$ cat config.mk
export PLATFORM = asap7
export DESIGN_NAME = piso
export DESIGN_NICKNAME = d
export VERILOG_FILES = /design/src/rtl/conv_pkg.sv /design/src/rtl/piso.sv
export SDC_FILE = /design/constraint.sdc
export NUM_CORES = 1
export LEC_CHECK = 0
export ABC_AREA = 1
export BUFFER_PORTS_ARGS = -buffer_cell BUFx4_ASAP7_75t_R
export CAP_MARGIN = 0
export CELL_PAD_IN_SITES_DETAIL_PLACEMENT = 0
export CELL_PAD_IN_SITES_GLOBAL_PLACEMENT = 1
export CORE_UTILIZATION = 45
export CORNER = TC
export DETAILED_ROUTE_END_ITERATION = 10
export GPL_TIMING_DRIVEN = 0
export PLACE_DENSITY = 0.9
export SLEW_MARGIN = 20
export SYNTH_ARGS = -nofsm -noshare
export SYNTH_HDL_FRONTEND = slang
export SYNTH_SLANG_ARGS = --single-unit
$ cat constraint.sdc
# times in ps, capacitances in fF
create_clock -name clk -period 405 [get_ports clk]
set_clock_uncertainty 10 [all_clocks]
set_input_delay 20.25 -clock clk [delete_from_list [all_inputs] [get_ports clk]]
set_output_delay 20.25 -clock clk [all_outputs]
set_load 1 [all_outputs]
$ cat src/rtl/conv_pkg.sv
// Shared definitions for the pixel converters: PISO state encoding and default geometry.
package conv_pkg;

  typedef enum logic {
    IDLE  = 1'b0,
    SHIFT = 1'b1
  } piso_state_t;

  localparam int PISO_N_DEF  = 3;
  localparam int PISO_PB_DEF = 8;

endpackage

$ cat src/rtl/piso.sv
// Parallel-in serial-out pixel converter: one N-pixel word in, N pixels out, pixel 0 first.
// Define PISO_DBUF_EN to add a one-word holding register for bubble-free streaming.
module piso
  import conv_pkg::*;
#(
  parameter int N  = PISO_N_DEF,
  parameter int PB = PISO_PB_DEF
) (
  input  logic              clk,
  input  logic              rst,
  input  logic              en,
  input  logic [2*PB*N-1:0] par_in,
  input  logic              par_valid,
  output logic              par_ready,
  output logic [2*PB-1:0]   ser_out,
  output logic              ser_valid,
  input  logic              ser_ready,
  output logic              ser_last
);

  localparam int PW = 2 * PB;
  localparam int WW = PW * N;
  localparam int CW = (N > 1) ? $clog2(N) : 1;
  localparam logic [CW-1:0] LAST = CW'(N - 1);

  piso_state_t   state;
  logic [CW-1:0] cnt;
  logic [WW-1:0] sreg;
  logic          last_pix, par_xfer, ser_xfer;

  assign last_pix  = (cnt == LAST);
  assign ser_valid = (state == SHIFT);
  assign ser_out   = sreg[PW-1:0];
  assign ser_last  = ser_valid & last_pix;
  assign par_xfer  = par_valid & par_ready;
  assign ser_xfer  = ser_valid & ser_ready;

`ifdef PISO_DBUF_EN
  logic [WW-1:0] hold;
  logic          hold_full;

  assign par_ready = en & ~rst & ~hold_full;
`else
  assign par_ready = en & ~rst & (state == IDLE);
`endif

  always_ff @(posedge clk or posedge rst) begin
    if (rst) begin
      state <= IDLE;
      cnt   <= '0;
      sreg  <= '0;
`ifdef PISO_DBUF_EN
      hold      <= '0;
      hold_full <= 1'b0;
`endif
    end else if (!en) begin
      state <= IDLE;
      cnt   <= '0;
      sreg  <= '0;
`ifdef PISO_DBUF_EN
      hold      <= '0;
      hold_full <= 1'b0;
`endif
    end else begin
      case (state)
        IDLE: begin
          if (par_xfer) begin
            sreg  <= par_in;
            cnt   <= '0;
            state <= SHIFT;
          end
        end
        SHIFT: begin
          if (ser_xfer) begin
            if (!last_pix) begin
              sreg <= sreg >> PW;
              cnt  <= cnt + 1'b1;
            end else begin
`ifdef PISO_DBUF_EN
              // Held word wins; a fresh word can only arrive here when the holder is empty.
              if (hold_full) begin
                sreg      <= hold;
                cnt       <= '0;
                hold_full <= 1'b0;
              end else if (par_xfer) begin
                sreg <= par_in;
                cnt  <= '0;
              end else begin
                cnt   <= '0;
                state <= IDLE;
              end
`else
              cnt   <= '0;
              state <= IDLE;
`endif
            end
          end
`ifdef PISO_DBUF_EN
          if (par_xfer && !(ser_xfer && last_pix)) begin
            hold      <= par_in;
            hold_full <= 1'b1;
          end
`endif
        end
        default: state <= IDLE;
      endcase
    end
  end

endmodule

==> results.py, run 1 <==
metrics = {
    "clock_network": {
        "cts_buffer_depth": 2,
        "clk_pin_slew_ps": 28,
        "clock_latency_ps": 60,
        "cts_hold_buf": 20,
        "cts_setup_buffers": 0,
        "cts_tree": "built",
        "numCtsBuffers": 5,
        "htreeDepth": 2,
        "clkSinkCount": 51,
        "clockRootBuffer": "BUFx4",
        "cts-resized-gates": 0,
    },
    "routing": {
        "first_iter_violations": 71,
        "first_pass_iters": 4,
        "wirelength_um": 1093,
        "avgRoutedWirePerCell_um": 1.631,
        "ant_nets": 0,
        "vias": 3911,
        "viasPerCell": 5.837,
        "drc_errors": 0,
    },
    "critical_path": {
        "end_kind": "output pin",
        "crit_path_start_kind": "register",
        "rr_startpoint": "ser_valid",
        "worstPathMaxFanout": 10,
        "worstRegToRegCells": 8,
        "crit_type": "reg2out",
        "rrSetupSlack_ps": 139,
        "required_ps": 375,
        "timing.rr.end": "sreg[11]",
        "cp_data_arrival_time_ps": 261,
    },
    "placed_design": {
        "placed_area_um2": 73.16,
        "place_congestion": 0.5551,
        "dp_hpwl_um": 910.2,
        "port_buffers": 71,
    },
    "final_layout": {
        "design_area_um2": 75.66,
        "final_nets": 638,
        "antenna_cells": 0,
        "final_common_cell": "BUFx4",
        "syn_to_final_growth_pct": 24.44,
        "drive_above_1_share": 0.3584,
        "final_cell_mix": "BUFx4, NAND2x1, INVx1, OAI21x1",
    },
    "floorplan": {
        "die_area_um2": 185.6,
        "start_util": 0.4640,
        "chipHeight_um": 13.62,
        "ios": 72,
        "rows": 42,
        "fp.dieW_um": 13.62,
        "coreArea_um2": 131.0,
    },
    "logic_synthesis": {
        "syn_avg_cell_area_um2": 0.1401,
        "yosys.area.top_type": "DFFASRHQNx1",
        "yosysWarnings": 1,
        "synth_top_area_frac": 0.3180,
        "syn_inst": 434,
        "yosys-top-cells-area": "DFFASRHQNx1, NAND3x1, NAND2x2, OAI21x1, NAND2x1",
        "synth_area_um2": 60.80,
        "seq_area_frac_synth": 0.3180,
        "yosys.cell_types.count": 22,
        "synth-seq-cells": 51,
    },
    "grt": {
        "grt_pass1_vias": 3846,
        "overflow": 0,
        "grt_max_degree": 20,
        "grt_util_all_layers": 0.07782,
        "grt_first_pass_wirelength_um": 1812,
    },
    "sta": {
        "worst_pin_slew_ps": 95.21,
        "hold_viol_final": 0,
        "fmax_mhz": 3432,
        "finalCritPeriodShare": 0.7195,
        "relSlewSlack": 0.7025,
        "setup_viol": 0,
        "rsz0062_at_grt": "false",
        "slew_violations": 0,
        "period_needed_ps": 291.4,
    },
    "power": {
        "power_uw": 375.9,
        "vdd_drop_max_mv": 2.076,
        "leakage_nw": 56.18,
        "p_per_area_nw_per_um2": 4969,
    },
    "worst_hold_path": {
        "hold_path_end": "sreg[11]",
        "hp-class": "in2reg",
        "min-delay-start": "par_in[11]",
        "hold_depth": 5,
    },
    "status": {
        "outcome": "complete, no violations",
    },
    "run": {
        "cap_violations": 0,
    },
}
-- per-stage QoR --
| step | hold WS (ps) | worst slack (ps) | utilization | setup TNS, ps | cells |
|---|---|---|---|---|---|
| finish | 3.825 | 113.6 | 0.5773 | 0 | 670 |
| detailed placement | 44.27 | 143.8 | 0.5583 | 0 | 641 |
| global route | 2.366 | 103.4 | 0.5773 | 0 | 670 |
| global placement | 46.48 | -8.916 | 0.5546 | -294.5 | 639 |
| CTS | 0.6661 | 111.4 | 0.5768 | 0 | 669 |
| floorplan | 19.00 | 67.21 | - | 0 | 484 |
-- synth_stat cells --
master,number
NAND3x1,49
BUFx2,30
OR4x1,1
BUFx6f,7
INVx4,1
NAND2x1,66
AND3x1,18
NOR2x2,2
INVx3,1
INVx1,53
AOI21x1,34
AO22x1,1
BUFx3,3
OR3x1,1
NAND3x2,1
OAI21x1,52
DFFASRHQNx1,51
BUFx12f,5
INVx2,1
NAND2x2,49
BUFx4f,7
TIEHIx1,1
-- area by class of cell --
cell class / count / area (um2)
Fill cell: 718 / 55.39
Multi-Input combinational cell: 274 / 33.29
Sequential cell: 51 / 19.33
Timing Repair Buffer: 94 / 9.244
Buffer: 52 / 5.599
Inverter: 56 / 2.552
Tap cell: 84 / 2.449
Tie cell: 51 / 2.231
Clock buffer: 7 / 0.8894
Clock inverter: 1 / 0.07290
-- critical path, cell delays in order (launching register included) --
cell and delay [ps]:
DFFASRHQNx1 64, BUFx6f 29, INVx4 17, BUFx3 33
AND3x1 31, BUFx4 24
-- cells by family (layout without fill, tap and decap cells) --
kind of cell	after synthesis	count (layout)	share of synthesized area
AND/OR/NAND/NOR	187	187	0.3803
AO/OA/AOI/OAI	87	87	0.1671
flip-flops	51	51	0.3180
buffers and inverters	108	210	0.1338
other	1	51	0.0007194
-- registers in the layout (all words and copies together) (netlist names) --
name	cells
ser_valid	1
sreg	48
cnt	2
-- worst max-delay path by stage --
| stage | startpoint | endpoint | slack [ps] |
|---|---|---|---|
| final | ser_valid | ser_last | 114 |
| after global routing | ser_valid | ser_last | 103 |
| after CTS | ser_valid | ser_last | 111 |
| after detailed placement | ser_valid | sreg[9] | 144 |
| after global placement | rst | sreg[10] | -9 |
| after floorplan | rst | sreg[33] | 67 |
-- power breakdown --
| group | internal (mW) | leakage (nW) | switching (mW) |
|---|---|---|---|
| logic | 0.0698 | 47.0 | 0.0894 |
| registers | 0.123 | 7.99 | 0.00479 |
| clock network | 0.0421 | 1.22 | 0.0472 |
-- metal layers --
| metal | share of wire | global-route usage | wire length [um] |
|---|---|---|---|
| M6 | 0 | 0 | 0 |
| M5 | 0.025 | 0.01691 | 27 |
| M3 | 0.51 | 0.1675 | 558 |
| M4 | 0.082 | 0.02515 | 90 |
| M7 | 0 | 0 | 0 |
| M2 | 0.38 | 0.1677 | 417 |
Note: power is estimated with default switching activity, not from simulation.
==> run 2: changes to the inputs <==
==> constraint.sdc (replaced) <==
# times in ps, capacitances in fF
create_clock -name clk -period 300 [get_ports clk]
set_clock_uncertainty 10 [all_clocks]
set_input_delay 15 -clock clk [delete_from_list [all_inputs] [get_ports clk]]
set_output_delay 15 -clock clk [all_outputs]
set_load 1 [all_outputs]
==> run 2 against run 1 <==
Compared with the run above: first-iteration DRC count shrank 42%; sequential share of layout area decreased by 0.52 points; clock-buffer cell count down 2; wire length increased by 0.82%; sequential cell count stayed put; cell count rose by 3.3%; design area rose by 2.1%; core utilization grew 1.2 points; die area unchanged; register-to-register slack got worse by 100 ps; critical endpoint unchanged.
==> results.py, run 2 (synthesized netlist as in run 1, its figures left out) <==
metrics = {
    "critical_path": {
        "required_ps": 275,
        "crit_type": "reg2out",
        "crit_path_start_kind": "register",
        "cp_data_arrival_time_ps": 263,
        "worstRegToRegCells": 7,
        "max_stage_delay_ps": 64,
        "end_kind": "output pin",
        "cp_num_buf_inv": 4,
        "crit_path_cell_trace": "BUFx6f -> INVx4 -> BUFx3 -> AND3x1 -> BUFx4",
        "crit_cells": 5,
        "worstPathMaxFanout": 10,
        "crit_slowest_cell": "DFFASRHQNx1",
        "crit_family": "buffers and inverters",
    },
    "grt": {
        "use_m2": 0.1766,
        "grt_max_degree": 53,
        "overflow": 0,
        "grt_use_m4": 0.01990,
        "grt-busiest-layer": "M2",
        "grt_util_all_layers": 0.07725,
        "grt_pass1_vias": 3861,
        "grt_first_pass_wirelength_um": 1817,
        "grt_use_m3": 0.1616,
    },
    "sta": {
        "worst_pin_slew_ps": 73.35,
        "finalCritPeriodShare": 0.9602,
        "setup-tns-final_ps": 0,
        "period_needed_ps": 288.1,
        "hold_ws_ps": 0.9864,
        "slew_violations": 0,
        "hold_viol_final": 0,
        "worst_slack_ps": 11.95,
        "fmax_mhz": 3472,
        "setup_viol": 0,
        "rsz0062_at_grt": "false",
        "relSlewSlack": 0.7708,
    },
    "placed_design": {
        "place_congestion": 0.5529,
        "port_buffers": 71,
        "dp_hpwl_um": 887.5,
        "placed_area_um2": 72.70,
        "dp_slack_ps": -12.09,
    },
    "clock_network": {
        "clockRootBuffer": "BUFx4",
        "htreeDepth": 2,
        "cts_tree": "built",
        "cts-resized-gates": 0,
        "clkSinkCount": 51,
        "clk_pin_slew_ps": 30,
        "cts_setup_buffers": 0,
        "clock_latency_ps": 59,
        "cts_buffer_depth": 2,
        "cts_hold_buf": 40,
        "numCtsBuffers": 5,
    },
    "floorplan": {
        "die_area_um2": 185.6,
        "start_util": 0.4640,
        "coreArea_um2": 131.0,
        "fp.dieW_um": 13.62,
        "rows": 42,
        "ios": 72,
        "chipHeight_um": 13.62,
    },
    "routing": {
        "ant_nets": 0,
        "avgRoutedWirePerCell_um": 1.592,
        "wirelength_um": 1102,
        "first_iter_violations": 41,
        "viasPerCell": 5.790,
        "vias": 4007,
        "drc_errors": 0,
        "first_pass_iters": 3,
    },
    "final_layout": {
        "multi_input_area_um2": 33.29,
        "design_area_um2": 77.22,
        "utilization": 0.5892,
        "final_cell_mix": "BUFx4, BUFx2, NAND2x1",
        "largest_reg_flops": 48,
        "syn_to_final_growth_pct": 27.00,
        "final_common_cell": "BUFx4",
        "regArea_um2": 19.33,
        "num-fill-cells": 667,
        "top_register": "sreg",
        "antenna_cells": 0,
        "final_nets": 660,
        "drive_above_1_share": 0.3816,
    },
    "worst_hold_path": {
        "hp-class": "in2reg",
        "hold_depth": 5,
    },
    "power": {
        "p_per_area_nw_per_um2": 6406,
        "vdd_drop_max_mv": 2.484,
        "leakage_nw": 57.65,
    },
    "status": {
        "outcome": "complete, no violations",
    },
    "run": {
        "cap_violations": 0,
    },
}
==> run 2: metal layers <==
| metal | share of wire | wire [um] |
|---|---|---|
| M7 | 0 | 0 |
| M6 | 0 | 0 |
| M5 | 0.024 | 26 |
| M4 | 0.083 | 92 |
| M3 | 0.50 | 549 |
| M2 | 0.39 | 434 |
==> run 2: worst paths after layout <==
kind | from | slack, ps | end
worst max-delay path | ser_valid | 12 | ser_last
worst min register to register | sreg[10] | 55 | sreg[10]
max in group asynchronous | rst | 189 | sreg[6]
worst min-delay path | par_in[21] | 1 | sreg[21]
worst max register to register | ser_valid | 35 | sreg[22]
min in group asynchronous | rst | 4 | cnt[1]
==> run 2: final cells by class <==
cell class,count,share of cell area
multi-input combinational,274,0.4311
sequential,51,0.2504
timing repair buffer,116,0.1427
buffer,52,0.07251
inverter,56,0.03304
tap,84,0.03172
tie,51,0.02889
clock buffer,5,0.006609
clock inverter,3,0.003021
==> run 2: worst min-delay path: cells and delay by family <==
family	cells	cell delay (ps)
buffers and inverters	1	22
and+or+nand+nor	3	39
AOI/OAI and AO/OA	1	12
==> run 2: metrics by stage <==
stage	power, mW	instances
global placement	0.3844	639
finish	0.4946	692
detailed placement	0.3869	639
floorplan	0.3384	484
CTS	0.4946	687
global route	0.5147	692
==> run 2: where the power goes <==
group,switching (mW),internal [mW]
combinational,0.122,0.0986
clock,0.0672,0.0349
sequential,0.00642,0.165
==> run 3: changes to the inputs <==
==> constraint.sdc (replaced) <==
# times in ps, capacitances in fF
create_clock -name clk -period 300 [get_ports clk]
set_clock_uncertainty 10 [all_clocks]
set_input_delay 45 -clock clk [delete_from_list [all_inputs] [get_ports clk]]
set_output_delay 45 -clock clk [all_outputs]
set_load 1 [all_outputs]
==> run 3 against run 2 <==
Compared with the run above: sequential cell count stayed put; design area fell by 4.0%; sequential share of layout area grew 1.0 points; non-clock buffer count fell by 42; via count is 3.3% lower; global-route usage down 0.22 points; clock-buffer cell count unchanged; power is 1.9% lower; worst setup slack worse by 3.0 ps; largest cell class unchanged.
==> results.py, run 3 (synthesized netlist as in run 1, its figures left out) <==
metrics = {
    "status": {
        "outcome": "complete, no violations",
    },
    "clock_network": {
        "htreeDepth": 2,
        "numCtsBuffers": 5,
        "cts_tree": "built",
        "clkSinkCount": 51,
        "clockRootBuffer": "BUFx4",
        "cts_setup_buffers": 0,
        "clk_pin_slew_ps": 30,
        "cts_buffer_depth": 2,
        "clock_latency_ps": 60,
    },
    "sta": {
        "period_needed_ps": 291.0,
        "worst_slack_ps": 8.994,
        "worst_pin_slew_ps": 72.62,
        "finalCritPeriodShare": 0.9700,
        "setup-tns-final_ps": 0,
        "hold_viol_final": 0,
        "rsz0062_at_grt": "false",
        "setup_viol": 0,
        "relSlewSlack": 0.7731,
        "fmax_mhz": 3436,
        "slew_violations": 0,
        "hold_ws_ps": 2.865,
    },
    "grt": {
        "grt_first_pass_wirelength_um": 1755,
        "grt_max_degree": 53,
        "grt_util_all_layers": 0.07508,
        "overflow": 0,
        "grt_pass1_vias": 3673,
    },
    "critical_path": {
        "crit_type": "reg2out",
        "crit_path_start_kind": "register",
        "required_ps": 245,
        "cp_data_arrival_time_ps": 236,
        "end_kind": "output pin",
        "worstPathMaxFanout": 17,
    },
    "final_layout": {
        "multi_input_area_um2": 33.29,
        "top_register": "sreg",
        "regArea_um2": 19.33,
        "largest_reg_flops": 48,
        "final_cell_mix": "BUFx4, NAND2x1, INVx1, OAI21x1",
        "antenna_cells": 0,
        "final_nets": 618,
        "syn_to_final_growth_pct": 21.97,
        "final_common_cell": "BUFx4",
        "drive_above_1_share": 0.3357,
        "design_area_um2": 74.15,
        "num-fill-cells": 682,
    },
    "routing": {
        "ant_nets": 0,
        "wl_m2_um": 425,
        "wl_m3_um": 534,
        "viasPerCell": 5.963,
        "drc_errors": 0,
        "vias": 3876,
        "wirelength_um": 1080,
        "avgRoutedWirePerCell_um": 1.662,
        "route.m4.wl_um": 96,
        "first_pass_iters": 2,
        "first_iter_violations": 38,
    },
    "power": {
        "power_uw": 485.2,
        "leakage_nw": 54.72,
        "p_per_area_nw_per_um2": 6543,
        "vdd_drop_max_mv": 2.413,
    },
    "floorplan": {
        "coreArea_um2": 131.0,
        "chipHeight_um": 13.62,
        "start_util": 0.4640,
        "fp.dieW_um": 13.62,
        "ios": 72,
        "die_area_um2": 185.6,
        "rows": 42,
    },
    "run": {
        "cap_violations": 0,
    },
    "placed_design": {
        "place_congestion": 0.5529,
        "dp_hpwl_um": 887.5,
        "dp_slack_ps": -42.09,
        "placed_area_um2": 72.70,
        "port_buffers": 71,
    },
    "worst_hold_path": {
        "hp-class": "in2reg",
    },
}
run 3: cell types whose count changed in the layout (fill, tap and decap cells not counted):
| cell | previous run | this run |
|---|---|---|
| INVx4 | 2 | 1 |
| BUFx3 | 3 | 2 |
| INVx5 | 0 | 1 |
| BUFx2 | 73 | 32 |
run 3: power breakdown:
part           total, mW  switching, mW  leakage, nW  internal, mW
combinational      0.211          0.120         45.9        0.0914
clock              0.102         0.0672        0.853        0.0349
sequential         0.172        0.00642         7.99         0.165
total              0.485          0.193         54.7         0.292
run 3: worst max-delay path, cell delays in order, from the launching register on:
cell and delay [ps]:
DFFASRHQNx1 64, BUFx6f 29, INVx5 23, AND3x1 31, BUFx4 24
run 3: path summary, 6_finish.rpt:
path	cells after the start	to	from	slack (ps)
setup / recovery	4	ser_last	ser_valid	9
hold / removal	2	ser_valid	par_valid	3
setup reg to reg	8	sreg[3]	ser_valid	30
hold reg to reg	3	sreg[10]	sreg[10]	55
max in group asynchronous	6	sreg[6]	rst	175
min in group asynchronous	4	cnt[1]	rst	18
run 3: repair_timing:
action | in CTS | in global routing
gates resized for setup | 0 | 1
endpoints found under the setup margin | 1 | 1
hold endpoints to repair | 0 | 4
hold buffers | 0 | 2
pin swaps | 0 | 0
run 3: layout make-up:
cell class,instances,area share
buffer,51,0.07432
clock buffer,5,0.006882
clock inverter,3,0.003146
inverter,56,0.03460
multi-input combinational,274,0.4489
sequential,51,0.2607
tap,84,0.03303
tie,51,0.03008
timing repair buffer,75,0.1083
run 3: metal layers:
layer  share of wire  vias up  GRT usage
M1                 -     1561          -
M2              0.39     2106     0.1734
M3              0.49      178     0.1544
M4             0.089       31    0.02187
M5             0.021        0    0.01531
M6                 0        0          0
M7                 0        -          0
run 3: stage by stage:
stage | instances | util
finish | 650 | 0.5659
global route | 650 | 0.5659
CTS | 646 | 0.5597
detailed placement | 639 | 0.5547
global placement | 639 | 0.5547
floorplan | 484 | -
